### src/rtl/ppt_pulse_engine.sv
// ppt_pulse_engine
//   Pulsed-plasma-thruster firing engine. Latches clk_div/period/width/count
//   on start, then emits a pulse train on ppt_out timed by a power-of-two
//   prescaler tick (D = 2^(min(clk_div,23)+1) clk cycles per tick).
//
//   Optional feature macro: PPT_WIDTH_LIMIT_EN
//     defined   -> effective width additionally capped at MAX_WIDTH ticks
//     undefined -> MAX_WIDTH has no effect
//
// Ports
//   clk         in   system clock
//   rstn        in   asynchronous active-low reset
//   clk_div     in   [4:0]  prescaler exponent
//   period      in   [15:0] repetition period in ticks (min 2)
//   width       in   [15:0] pulse high time in ticks (clamped to period-1)
//   count       in   [15:0] pulses to fire, 0 = continuous
//   run_ppt     in   level run enable, low aborts/rearms
//   ppt_out     out  registered trigger output (high exactly in FIRE_HI)
//   count_done  out  [15:0] periods completed since last start
//   done        out  programmed count reached
module ppt_pulse_engine #(
    parameter int unsigned MAX_WIDTH = 8
) (
    input  logic        clk,
    input  logic        rstn,
    input  logic [4:0]  clk_div,
    input  logic [15:0] period,
    input  logic [15:0] width,
    input  logic [15:0] count,
    input  logic        run_ppt,
    output logic        ppt_out,
    output logic [15:0] count_done,
    output logic        done
);

    typedef enum logic [1:0] {IDLE, FIRE_HI, FIRE_LO, DONE} state_e;

`ifdef PPT_WIDTH_LIMIT_EN
    localparam logic [15:0] WCAP = (MAX_WIDTH > 32'hFFFF) ? 16'hFFFF : 16'(MAX_WIDTH);
`else
    logic unused_max_width;
    assign unused_max_width = (MAX_WIDTH != 0);
`endif

    function automatic logic [15:0] eff_p(input logic [15:0] per);
        return (per < 16'd2) ? 16'd2 : per;
    endfunction

    function automatic logic [15:0] eff_w(input logic [15:0] per, input logic [15:0] wid);
        logic [15:0] p;
        logic [15:0] w;
        p = eff_p(per);
        w = (wid > p - 16'd1) ? p - 16'd1 : wid;
`ifdef PPT_WIDTH_LIMIT_EN
        if (w > WCAP) w = WCAP;
`endif
        return w;
    endfunction

    state_e      state_q, state_d;
    logic [4:0]  div_q, div_d;
    logic [15:0] period_q, period_d;
    logic [15:0] width_q, width_d;
    logic [15:0] count_q, count_d;
    logic [23:0] presc_q, presc_d;
    logic [15:0] t_q, t_d;
    logic [15:0] cd_q, cd_d;
    logic        done_q, done_d;
    logic        ppt_q, ppt_d;

    logic [4:0]  dexp;
    logic [23:0] presc_max;
    logic        tick;
    logic [15:0] w_run;
    logic [15:0] p_run;

    // Terminal prescaler value D-1: a run of (dexp+1) ones.
    assign dexp      = (div_q > 5'd23) ? 5'd23 : div_q;
    assign presc_max = ~(24'hFF_FFFF << (dexp + 5'd1));
    assign tick      = (presc_q == presc_max);
    assign w_run     = eff_w(period_q, width_q);
    assign p_run     = eff_p(period_q);

    always_comb begin
        state_d  = state_q;
        div_d    = div_q;
        period_d = period_q;
        width_d  = width_q;
        count_d  = count_q;
        presc_d  = presc_q;
        t_d      = t_q;
        cd_d     = cd_q;
        done_d   = done_q;

        case (state_q)
            IDLE: begin
                // A held run_ppt cannot re-fire: DONE only returns here once
                // run_ppt has been seen low, so a level start is safe.
                if (run_ppt) begin
                    div_d    = clk_div;
                    period_d = period;
                    width_d  = width;
                    count_d  = count;
                    presc_d  = '0;
                    t_d      = '0;
                    cd_d     = '0;
                    done_d   = 1'b0;
                    state_d  = (eff_w(period, width) != 16'd0) ? FIRE_HI : FIRE_LO;
                end
            end
            FIRE_HI, FIRE_LO: begin
                if (!run_ppt) begin
                    state_d = IDLE;
                end else begin
                    presc_d = tick ? '0 : presc_q + 24'd1;
                    if (tick) begin
                        t_d = t_q + 16'd1;
                        if (state_q == FIRE_HI && t_q == w_run - 16'd1) begin
                            state_d = FIRE_LO;
                        end else if (state_q == FIRE_LO && t_q == p_run - 16'd1) begin
                            t_d  = '0;
                            cd_d = cd_q + 16'd1;
                            if (count_q != 16'd0 && cd_d == count_q) begin
                                state_d = DONE;
                                done_d  = 1'b1;
                            end else begin
                                state_d = (w_run != 16'd0) ? FIRE_HI : FIRE_LO;
                            end
                        end
                    end
                end
            end
            DONE: begin
                if (!run_ppt) state_d = IDLE;
            end
            default: state_d = IDLE;
        endcase

        // Output registered from next state so it rises/falls on the same
        // edge as the state transition.
        ppt_d = (state_d == FIRE_HI);
    end

    always_ff @(posedge clk or negedge rstn) begin
        if (!rstn) begin
            state_q  <= IDLE;
            div_q    <= '0;
            period_q <= '0;
            width_q  <= '0;
            count_q  <= '0;
            presc_q  <= '0;
            t_q      <= '0;
            cd_q     <= '0;
            done_q   <= 1'b0;
            ppt_q    <= 1'b0;
        end else begin
            state_q  <= state_d;
            div_q    <= div_d;
            period_q <= period_d;
            width_q  <= width_d;
            count_q  <= count_d;
            presc_q  <= presc_d;
            t_q      <= t_d;
            cd_q     <= cd_d;
            done_q   <= done_d;
            ppt_q    <= ppt_d;
        end
    end

    assign ppt_out    = ppt_q;
    assign count_done = cd_q;
    assign done       = done_q;

endmodule
### config.mk
export PLATFORM = ihp-sg13g2
export DESIGN_NAME = ppt_pulse_engine
export DESIGN_NICKNAME = d
export VERILOG_FILES = /design/src/rtl/ppt_pulse_engine.sv
export SDC_FILE = /design/constraint.sdc
export NUM_CORES = 1
export LEC_CHECK = 0
export ABC_AREA = 1
export BUFFER_PORTS_ARGS = -buffer_cell sg13g2_buf_2
export CORE_ASPECT_RATIO = 1.75
export CORE_UTILIZATION = 45
export DETAILED_ROUTE_END_ITERATION = 7
export PLACE_DENSITY_LB_ADDON = 0.25
export RECOVER_POWER = 100
export SLEW_MARGIN = 30
export SYNTH_ARGS = -nofsm -noshare
export SYNTH_HDL_FRONTEND = slang
export SYNTH_SLANG_ARGS = --single-unit
### constraint.sdc
create_clock -name clk -period 4 [get_ports clk]
set_input_delay 0.8 -clock clk [delete_from_list [all_inputs] [get_ports clk]]
set_output_delay 0.8 -clock clk [all_outputs]
set_load 0.05 [all_outputs]
* Word-level counts from Yosys, hierarchy flattened
Cells that the tools add are included.
** Storage, ports and cells
- Register bits after elaboration :: 113
- Output and inout bits :: 18
- Word-level logic and storage cells :: 89
** Operators by class
- $add $sub $neg :: 7
- Order comparisons :: 5
- Equal/unequal tests :: 14
- Shifts and indexed selects :: 1
- Mux-type cells :: 37
- Bitwise operators :: 1
- Reduce and logical (&&, ||, !) cells :: 14
** Operator list (number)
- $mux 16 :: 13
- $mux 24 :: 3
- $pmux 16 s2 :: 2
- $eq 16x16->1 :: 3
- $pmux 24 s2 :: 1
- $reduce_bool 16->1 :: 3
- $sub 16x1->16 const B :: 3
- $add 16x1->16 const B :: 2
- $gt 16x16->1 :: 2
- $lt 16x2->1 const B :: 2
- $add 24x1->24 const B :: 1
- $eq 24x24->1 :: 1
- $not 24->24 :: 1
- $shl 24x5->24 const A :: 1
- $mux 2 :: 9
- $ne 2x2->1 const B :: 6
- $reduce_and 7->1 :: 1
- $mux 1 :: 6
- $pmux 2 s3 :: 1
- $reduce_and 6->1 :: 1
- $add 5x1->5 const B :: 1
- $gt 5x5->1 const B :: 1
- $mux 5 :: 1
- $eq 2x1->1 const B :: 2
- other kinds (9) :: 12

* Depth between registers and ports, before layout
Gate-level depths: netlist of the first run.
- Word-level depth :: 14
- Gate-level depth with buffers :: 44

* Worst setup path after synthesis of the first run
No wires, ideal clock.
- Path type :: input-to-reg
- Start point :: in period[7]
- End point :: reg ppt_q (netlist: ppt_out)
- Setup time :: 118 ps
- Arrival :: 3225 ps
- Path slack :: 657 ps
- Stages on the path :: 30
- Buffers on the path :: 0
- Cells stage by stage :: inv_1 > nand2_1 > nor4_1 > nand3b_1 > nand2_1 > nor2_1 > inv_1 > nor2_1 > inv_1 > nor2_1 > inv_1 > nor3_1 > nand2_1 > nor3_1 > nand2b_1 > xnor2_1 > nand2_1 > o21ai_1 > nor2_1 > nand4_1 > nand2b_1 > nand3_1 > nand3_1 > a221oi_1 > o21ai_1 > a221oi_1 > o21ai_1 > nand3b_1 > nand2_2 > nor2_1
** Between the ends
- Cells in the longest elaborated chain, start to end :: 10
** Ends and longest elaborated chain
- start, declared :: line 27 : input logic [15:0] period,
- $lt 16x2->1 :: line 46 : return (per < 16'd2) ? 16'd2 : per;
- $mux 16 * :: line 46
- $sub 16x1->16 * :: line 53 : w = (wid > p - 16'd1) ? p - 16'd1 : wid;
- $gt 16x16->1 :: line 53
- $mux 16 * :: line 53
- $reduce_bool 16->1 * :: line 108 : state_d = (eff_w(period, width) != 16'd0) ? FIRE_HI : FIRE_LO;
- $mux 2 * :: line 108
- $mux 2 * :: line 99 : if (run_ppt) begin
- $pmux 2 s3 * :: line 95 : case (state_q)
- named net state_d[1] :: line 60 : state_e state_q, state_d;
- $eq 2x1->1 * :: line 141 : ppt_d = (state_d == FIRE_HI);
- named net ppt_d :: line 69 : logic ppt_q, ppt_d;
- end signal, assigned :: line 166 : ppt_q <= ppt_d;
- end, declared :: line 69
The timed path passes the listed nets; every way through them passes the cells marked *.
A chain may end at the register's enable or synchronous reset.

* Worst setup path in the final report of the first run
- Start point :: reg period_q[7]
- End point :: reg ppt_q (netlist: ppt_out)
** Between the ends
- Cells in the longest elaborated chain, start to end :: 14
** Ends and longest elaborated chain
- start, declared :: line 62 : logic [15:0] period_q, period_d;
- start signal, assigned :: line 159 : period_q <= period_d;
- $lt 16x2->1 :: line 46
- $mux 16 * :: line 46
- $sub 16x1->16 * :: line 53, 120
- branches (longest 6 deep; another with $gt 16x16->1)
- $mux 2 * :: line 118 : if (state_q == FIRE_HI && t_q == w_run - 16'd1) begin
- $mux 2 * :: line 116 : if (tick) begin
- $mux 2 * :: line 112 : if (!run_ppt) begin
- $pmux 2 s3 * :: line 95
- $eq 2x1->1 * :: line 141
- named net ppt_d :: line 69
Mark *: on every way through the listed nets, which the timed path passes.

==> impl_metrics.py, run 1 <==
metrics = {
    "status": {
        "status": "finished, violations left",
        "violations": "max-fanout violations",
    },
    "sta": {
        "max_freq_ghz": 0.266,
        "setup_viol": 0,
        "maxSlewViolCount": 0,
        "relSlewSlack_pct": 80.2,
        "post-route-min-period_ns": 3.75,
        "finalCritPeriodShare_pct": 93.8,
        "fin_worst_skew_ns": 0.00786,
        "hold_violations": 0,
        "drv_fanout": 1,
        "fin_tns_setup_ns": 0,
        "tightest_slew_ns": 0.497,
    },
    "route": {
        "drtAntennaViolNets": 0,
        "drc": 0,
        "drt-total-wl_um": 28000,
        "num_vias": 7310,
        "drtIter0Drc": 429,
        "first_pass_iters": 5,
        "viasPerCell": 5.72,
        "wl_per_cell_um": 21.9,
    },
    "floorplanning": {
        "rows": 61,
        "dieArea_um2": 45500,
        "start_util_pct": 45.9,
        "fp.dieH_um": 269,
        "taps": 0,
        "io_pins": 74,
        "core_um2": 30800,
        "die_width_um": 169,
    },
    "global_route": {
        "grt_pass1_vias": 7057,
        "grt-ovfl-total": 0,
        "grt_pass1_wl_um": 44600,
        "antenna_found_initial": 0,
        "grtUsageTotal_pct": 8.47,
        "grt_max_degree": 17,
    },
    "pwr": {
        "p_per_area_nw_per_um2": 265,
        "finalPower_mw": 4.47,
        "peakVddDrop_mv": 5.83,
        "power.leakage_nw": 948,
    },
    "cells_and_area": {
        "final_cell_mix": "172 x inv_1, 167 x nand2_1, 143 x nor2_1",
        "drive_gt1_share_pct": 12.2,
        "syn2layout_area_growth_pct": 19.1,
        "final_common_cell": "inv_1",
        "final_nets": 1320,
        "fin_cells": 1277,
        "fin_util_pct": 54.7,
        "antennaDiodeCount": 0,
        "nFillCells": 1816,
    },
    "placement": {
        "port_buffers": 73,
        "hpwl_um": 22300,
        "gp_congestion": 0.513,
        "dp_cells": 1193,
    },
    "clock_network": {
        "cts_tree": "built",
        "cts-root-buf": "buf_8",
        "cts_made_buffers": 49,
        "clk_pin_slew_ns": 0.02,
        "cts_max_level": 5,
        "clockBufferDepth": 3,
        "hold_buffers": 0,
        "clock_latency_ns": 0.37,
        "cts_sinks": 113,
    },
    "synth": {
        "ys_seq_area_share_pct": 39.2,
        "synth_nets": 1141,
        "synthDistinctLibCells": 30,
        "yosys_warnings": 1,
        "synth_cells": 1085,
        "syn-cell-area_um2": 14100,
        "synth.ff_latch_count": 113,
        "avgSynthCellArea_um2": 13.0,
    },
    "critical_path": {
        "worstPathArrival_ns": 4.00,
        "slowest_delay_ns": 0.22,
        "crit_path_start_kind": "flop",
        "worstPathBufferInverterCount": 4,
        "crit_type": "flop to flop",
        "path_max_fanout": 4,
        "worstPathRequired_ns": 4.25,
        "cpLargestDelayFamily": "simple AND/OR/NAND/NOR gates",
        "crit_path_end_kind": "flop",
        "crit_path_top_delay_cell": "nand4_1",
        "path_common_cell": "nand2_1",
    },
    "worst_hold_path": {
        "min_path_type": "flop to flop",
    },
    "run": {
        "maxCapViolations": 0,
    },
}
==> through the flow <==
| stage | hold slack [ns] | worst slack, ns | instance area (um2) |
|---|---|---|---|
| 6_report | 0.304 | 0.248 | 16800 |
| 5_1_grt | 0.345 | -0.0335 | 16800 |
| 3_3_place_gp | 0.295 | 0.207 | 15000 |
| 2_1_floorplan | 0.290 | 0.657 | 14100 |
| 4_1_cts | 0.316 | 0.138 | 16600 |
| 3_5_place_dp | 0.305 | 0.106 | 15000 |
==> tightest hold or removal path: cells and delay by family, from the launching register on <==
family,cells,cell delay [ns]
and+or+nand+nor,2,0.09
DFF,1,0.18
==> flip-flops by register name (all words and copies together), names as in the netlist <==
signal and count:
count_q 16, count_done 16, t_q 16, width_q 16, ppt_out 1, presc_q 24, state_q 2, div_q 5
done 1, period_q 16
==> layer usage <==
| metal | vias up | GRT usage, % | wire length, um |
|---|---|---|---|
| Metal1 | 3985 | - | - |
| Metal2 | 3153 | 24.5 | 16900 |
| Metal3 | 172 | 10.6 | 9810 |
| Metal4 | 0 | 0.326 | 1240 |
| Metal5 | - | 0 | 0 |
==> synthesized netlist by cell type, drive strengths merged <==
cell type  instances  area, um2
xnor2             87       1260
nand2b            13        118
o21ai             81        735
and2               7       63.5
buf               30        249
a22oi              9       97.6
a21oi             40        368
or2                1       9.07
inv              158        862
mux2              20        363
and3               1       12.7
nor2b             11       99.8
a221oi             3       43.5
dfrbpq           113       5540
nor4              21        229
nand3b             8        102
and4               1       14.5
nand4             25        272
nor3              61        604
nand2            183       1360
nand3             48        435
xor2              10        145
a21o               6       76.2
nor2             148       1070
==> path summary, 6_finish.rpt <==
| path | slack (ns) | cells past startpoint | from | end |
|---|---|---|---|---|
| worst max-delay path | 0.25 | 34 | period_q[7]$_DFFE_PN0P_ | ppt_out$_DFF_PN0_ |
| worst max register to register | 0.25 | 34 | period_q[7]$_DFFE_PN0P_ | ppt_out$_DFF_PN0_ |
| min in group asynchronous | 0.81 | 1 | rstn | period_q[3]$_DFFE_PN0P_ |
| worst min-delay path | 0.30 | 2 | done$_DFFE_PN0P_ | done$_DFFE_PN0P_ |
| worst min register to register | 0.30 | 2 | done$_DFFE_PN0P_ | done$_DFFE_PN0P_ |
| max in group asynchronous | 2.36 | 4 | rstn | count_done[13]$_DFFE_PN0P_ |
==> what timing repair did <==
item / 4_1_cts / 5_1_grt
endpoints found under the hold margin: 0 / 0
setup endpoints to repair: 0 / 3
resized for setup: 0 / 34
setup buffers: 0 / 20
==> cell type report <==
type,count,area (um2),area share (%)
multi-input combinational,784,7560,44.9
sequential,113,5560,33.0
clock buffer,49,1500,8.94
timing repair buffer,158,1270,7.54
inverter,158,862,5.12
clock inverter,15,81.6,0.485
==> power breakdown <==
group / total [mW] / switching, mW / internal, mW
registers: 1.83 / 0.0970 / 1.73
logic: 0.960 / 0.576 / 0.383
clock network: 1.68 / 0.483 / 1.19
==> cells by family (layout without fill, tap and decap cells) <==
logic type             Yosys count  count (layout)  share of synthesized area, %
multiplexers                    20              20                          2.57
flip-flops                     113             113                          39.2
buffers and inverters          188             380                          7.86
AO/OA/AOI/OAI                  139             139                          9.35
AND/OR/NAND/NOR                528             528                          31.1
XOR/XNOR                        97              97                          9.97
(Power assumes the default switching activity.)
==> inputs of run 2 (changes only) <==
--- a/config.mk
+++ b/config.mk
@@ -10,6 +10,7 @@
 export CORE_ASPECT_RATIO = 1.75
 export CORE_UTILIZATION = 45
 export DETAILED_ROUTE_END_ITERATION = 7
+export MAX_ROUTING_LAYER = Metal4
 export PLACE_DENSITY_LB_ADDON = 0.25
 export RECOVER_POWER = 100
 export SLEW_MARGIN = 30
==> run 2 against run 1 <==
  * The flow still finishes with violations (max-fanout violations)
  * Via count increased by 0.37%
  * Core utilization about the same
  * Global-route usage grew 3.3 points
  * Sequential power about the same
  * Sequential share of layout area barely moved
  * Fmax increased by 0.20%
  * First-iteration DRC count is 6.1% lower
  * Critical path type unchanged
==> impl_metrics.py, run 2 (same netlist as run 1, synthesis figures left out) <==
metrics = {
    "route": {
        "drtAntennaViolNets": 0,
        "drc": 0,
        "num_vias": 7337,
        "first_pass_iters": 5,
        "drt-total-wl_um": 28000,
        "viasPerCell": 5.74,
        "wl_per_cell_um": 21.9,
        "drtIter0Drc": 403,
    },
    "placement": {
        "gp_congestion": 0.636,
        "port_buffers": 73,
        "dp_cells": 1193,
        "place_area_um2": 15000,
        "hpwl_um": 22300,
    },
    "pwr": {
        "power_frac_clock_pct": 37.5,
        "peakVddDrop_mv": 5.83,
        "combPwrFrac_pct": 21.6,
        "p_per_area_nw_per_um2": 265,
        "switching_power_mw": 1.16,
        "p_int_mw": 3.31,
        "power_frac_seq_pct": 40.9,
        "p_sw_share_pct": 25.9,
        "power.leakage_nw": 947,
        "finalPower_mw": 4.47,
    },
    "sta": {
        "hold_slack_ns": 0.307,
        "relSlewSlack_pct": 80.1,
        "max_freq_ghz": 0.267,
        "drv_fanout": 1,
        "maxSlewViolCount": 0,
        "fin_worst_skew_ns": 0.00729,
        "fin_tns_setup_ns": 0,
        "setup_viol": 0,
        "finalCritPeriodShare_pct": 93.6,
        "tightest_slew_ns": 0.498,
        "post-route-min-period_ns": 3.74,
        "hold_violations": 0,
    },
    "cells_and_area": {
        "final_common_cell": "inv_1",
        "drive_gt1_share_pct": 12.3,
        "largest_register_ffs": 24,
        "regMostFlops": "presc_q",
        "fin_cells": 1278,
        "final_nets": 1321,
        "syn2layout_area_growth_pct": 19.2,
        "antennaDiodeCount": 0,
        "nFillCells": 1814,
        "final_cell_mix": "172 x inv_1, 166 x nand2_1, 143 x nor2_1",
        "finalInstanceArea_um2": 16800,
    },
    "critical_path": {
        "crit_type": "flop to flop",
        "slowest_delay_ns": 0.22,
        "ff2ff_path_depth": 34,
        "crit_path_start_kind": "flop",
        "worstSetupPathDepth": 34,
        "worstPathRequired_ns": 4.25,
        "cpLargestDelayFamily": "simple AND/OR/NAND/NOR gates",
        "crit_path_end_kind": "flop",
        "worstPathBufferInverterCount": 4,
        "crit_path_top_delay_cell": "nand4_1",
        "path_max_fanout": 4,
        "worstPathArrival_ns": 3.99,
    },
    "clock_network": {
        "clockBufferDepth": 3,
        "clock_latency_ns": 0.37,
        "cts_max_level": 5,
        "hold_buffers": 0,
        "clk_pin_slew_ns": 0.02,
        "cts-root-buf": "buf_8",
        "cts_tree": "built",
        "cts_made_buffers": 49,
        "cts_sinks": 113,
    },
    "floorplanning": {
        "io_pins": 74,
        "fp.dieH_um": 269,
        "start_util_pct": 45.9,
        "rows": 61,
        "core_um2": 30800,
        "taps": 0,
        "die_width_um": 169,
        "dieArea_um2": 45500,
    },
    "global_route": {
        "grtUsageTotal_pct": 11.7,
        "grt_max_degree": 17,
        "grt_pass1_vias": 7105,
        "grt-ovfl-total": 0,
        "antenna_found_initial": 0,
        "grt_pass1_wl_um": 44700,
    },
    "status": {
        "violations": "max-fanout violations",
        "status": "finished, violations left",
    },
    "worst_hold_path": {
        "min_path_type": "flop to flop",
        "whs_path_depth": 2,
    },
    "run": {
        "maxCapViolations": 0,
    },
}
-- run 2: cell types whose count changed in the layout (fill, tap and decap cells not counted), sizes merged --
cell | previous run | this run
buf | 207 | 208
-- run 2: worst paths after layout --
path                                         startpoint                         end  slack, ns
worst max register to register  period_q[7]$_DFFE_PN0P_           ppt_out$_DFF_PN0_       0.26
min in group asynchronous                          rstn     period_q[3]$_DFFE_PN0P_       0.81
worst max-delay path            period_q[7]$_DFFE_PN0P_           ppt_out$_DFF_PN0_       0.26
worst min-delay path                   done$_DFFE_PN0P_            done$_DFFE_PN0P_       0.31
worst min register to register         done$_DFFE_PN0P_            done$_DFFE_PN0P_       0.31
max in group asynchronous                          rstn  count_done[13]$_DFFE_PN0P_       2.37
-- run 2: repair_timing --
| action | in CTS | in global routing |
|---|---|---|
| endpoints found under the setup margin | 0 | 3 |
| setup buffers | 0 | 21 |
| gates resized for setup | 0 | 35 |
-- run 2: cell type report --
type | instances | area [um2] | share of cell area, %
flip-flops and latches | 113 | 5560 | 33.0
inverters | 158 | 862 | 5.12
multi-input cells | 784 | 7560 | 44.9
repair buffers | 159 | 1280 | 7.58
clock buffers | 49 | 1500 | 8.93
clock inverters | 15 | 81.6 | 0.485
-- run 2: metal layers --
metal / global-route usage (%) / vias up / wire (um) / part of all wire [%]
Metal1: - / 3989 / - / -
Metal2: 24.5 / 3177 / 16800 / 60
Metal3: 10.6 / 171 / 9800 / 35
Metal4: 0.494 / 0 / 1370 / 4.9
Metal5: - / - / 0 / 0
-- run 2: worst min-delay path, cell delays in order (launching register included) --
cell	delay, ns
dfrbpq_1	0.18
nor2_1	0.06
nor2_1	0.03
-- run 2: power groups by stage --
stage                     Sequential [mW]  Clock (mW)  Combinational [mW]
after CTS                            1.82        1.69               0.916
after global routing                 1.85        1.76                1.09
after global placement               1.83           0               0.897
after detailed placement             1.84           0               0.912
after floorplan                      1.83           0               0.687
final                                1.83        1.68               0.964
-- run 2: per-stage QoR --
step | util (%) | setup slack (ns)
final | 54.7 | 0.255
after global routing | 54.7 | -0.0204
after CTS | 54.0 | 0.138
after detailed placement | 48.8 | 0.106
after global placement | 48.8 | 0.207
after floorplan | - | 0.657
==> inputs of run 3 (changes only) <==
--- a/config.mk
+++ b/config.mk
@@ -7,7 +7,8 @@
 export LEC_CHECK = 0
 export ABC_AREA = 1
 export BUFFER_PORTS_ARGS = -buffer_cell sg13g2_buf_2
-export CORE_ASPECT_RATIO = 1.75
+export CAP_MARGIN = 10
+export CORE_ASPECT_RATIO = 0.75
 export CORE_UTILIZATION = 45
 export DETAILED_ROUTE_END_ITERATION = 7
 export MAX_ROUTING_LAYER = Metal4
==> run 3 against run 2 <==
  * Sequential share of layout area is 0.21 points lower
  * Register-to-register slack barely moved
  * Non-clock buffer count increased by 6
  * Largest cell class unchanged
  * Routed wire length increased by 2.6%
  * The flow still finishes with violations (max-fanout violations)
  * Via count grew 1.2%
  * Die area is 0.79% lower
  * Flip-flop and latch count stayed put
  * Highest routed layer unchanged
  * Core utilization up 0.10 points
==> impl_metrics.py, run 3 (same netlist as run 1, synthesis figures left out) <==
metrics = {
    "global_route": {
        "grt_pass1_vias": 7674,
        "grt-ovfl-total": 0,
        "grt_max_degree": 17,
        "grtUsageTotal_pct": 11.6,
        "antenna_found_initial": 0,
        "grt_pass1_wl_um": 45300,
    },
    "status": {
        "status": "finished, violations left",
        "violations": "max-fanout violations",
    },
    "route": {
        "num_vias": 7424,
        "viasPerCell": 5.78,
        "drtAntennaViolNets": 0,
        "first_pass_iters": 5,
        "wl_per_cell_um": 22.4,
        "drc": 0,
        "drtIter0Drc": 408,
        "drt-total-wl_um": 28700,
    },
    "critical_path": {
        "crit_path_top_delay_cell": "nor3_1",
        "slowest_delay_ns": 0.27,
        "crit_path_end_kind": "flop",
        "cpLargestDelayFamily": "simple AND/OR/NAND/NOR gates",
        "path_common_cell": "nor2_1",
        "worstPathArrival_ns": 4.00,
        "path_max_fanout": 3,
        "worstPathBufferInverterCount": 5,
        "worstPathRequired_ns": 4.25,
        "crit_path_start_kind": "input port",
        "crit_type": "input port to flop",
    },
    "cells_and_area": {
        "fin_util_pct": 54.8,
        "drive_gt1_share_pct": 12.6,
        "final_nets": 1327,
        "fin_cells": 1284,
        "final_cell_mix": "172 x inv_1, 163 x nand2_1, 140 x nor2_1",
        "antennaDiodeCount": 0,
        "largest_register_ffs": 24,
        "syn2layout_area_growth_pct": 19.7,
        "final_common_cell": "inv_1",
        "regMostFlops": "presc_q",
    },
    "clock_network": {
        "clk_pin_slew_ns": 0.03,
        "cts_made_buffers": 49,
        "hold_buffers": 0,
        "cts_tree": "built",
        "cts-root-buf": "buf_8",
        "cts_sinks": 113,
        "clock_latency_ns": 0.37,
        "cts_max_level": 5,
        "clockBufferDepth": 3,
    },
    "pwr": {
        "peakVddDrop_mv": 6.26,
        "power.leakage_nw": 959,
        "p_per_area_nw_per_um2": 266,
    },
    "placement": {
        "dp_cells": 1202,
        "port_buffers": 73,
        "place_ws_ns": -0.0129,
        "gp_congestion": 0.630,
        "hpwl_um": 22300,
    },
    "sta": {
        "drv_fanout": 1,
        "fin_worst_skew_ns": 0.0141,
        "setup_viol": 0,
        "max_freq_ghz": 0.266,
        "relSlewSlack_pct": 81.8,
        "tightest_slew_ns": 0.455,
        "maxSlewViolCount": 0,
        "hold_violations": 0,
        "finalCritPeriodShare_pct": 93.8,
        "worst_slack_ns": 0.247,
        "post-route-min-period_ns": 3.75,
    },
    "worst_hold_path": {
        "min_path_type": "flop to flop",
    },
    "floorplanning": {
        "dieArea_um2": 45200,
        "start_util_pct": 45.8,
        "rows": 40,
        "fp.dieH_um": 188,
        "core_um2": 30800,
        "taps": 0,
        "io_pins": 74,
        "die_width_um": 240,
    },
    "run": {
        "maxCapViolations": 0,
    },
}
==> run 3: changes by cell type in the layout (fill, tap and decap cells not counted), sizes merged <==
cell / previous run / this run
buf: 208 / 214
==> run 3: worst register-to-register path, delay by kind of cell (launching register included) <==
kind | cells | stage delay (ns)
AOI/OAI and AO/OA | 1 | 0.09
DFF | 1 | 0.22
buffers and inverters | 4 | 0.40
xor gates and xnor gates | 1 | 0.10
and+or+nand+nor | 28 | 2.78
==> run 3: worst paths after layout <==
check                                         startpoint                       to  slack [ns]  depth (start not counted)
worst max-delay path                           period[8]        ppt_out$_DFF_PN0_        0.25                         31
worst min register to register          done$_DFFE_PN0P_         done$_DFFE_PN0P_        0.31                          2
min in group asynchronous                           rstn   count_q[6]$_DFFE_PN0P_        0.71                          1
worst min-delay path                    done$_DFFE_PN0P_         done$_DFFE_PN0P_        0.31                          2
worst max register to register  period_q[13]$_DFFE_PN0P_        ppt_out$_DFF_PN0_        0.25                         34
max in group asynchronous                           rstn  presc_q[22]$_DFFE_PN0P_        2.41                          5
==> run 3: cell type report <==
| class | instances | area (um2) |
|---|---|---|
| Fill cell | 1786 | 13900 |
| Multi-Input combinational cell | 784 | 7590 |
| Sequential cell | 113 | 5550 |
| Clock buffer | 49 | 1500 |
| Timing Repair Buffer | 165 | 1330 |
| Inverter | 158 | 862 |
| Clock inverter | 15 | 81.6 |
==> run 3: what timing repair did <==
| item | 4_1_cts | 5_1_grt |
|---|---|---|
| endpoints found under the setup margin | 0 | 3 |
| setup buffers | 0 | 18 |
| gates resized for setup | 0 | 40 |
==> run 3: layer usage <==
| metal | track usage, % | wire [um] |
|---|---|---|
| Metal2 | 17.9 | 13700 |
| Metal3 | 15.7 | 14500 |
| Metal4 | 0.0194 | 551 |
| Metal5 | - | 0 |
==> run 3: where the power goes <==
part | internal (mW) | switching (mW)
Combinational | 0.391 | 0.603
Sequential | 1.73 | 0.0959
Clock | 1.19 | 0.485
==> run 3: through the flow <==
| stage | power, mW | hold WS, ns | instance area, um2 | setup TNS, ns |
|---|---|---|---|---|
| 3_3_place_gp | 2.75 | 0.299 | 15100 | 0 |
| 3_5_place_dp | 2.76 | 0.307 | 15100 | -0.0129 |
| 2_1_floorplan | 2.51 | 0.290 | 14100 | 0 |
| 5_1_grt | 4.70 | 0.327 | 16900 | -0.133 |
| 6_report | 4.50 | 0.307 | 16900 | 0 |
| 4_1_cts | 4.45 | 0.312 | 16700 | 0 |
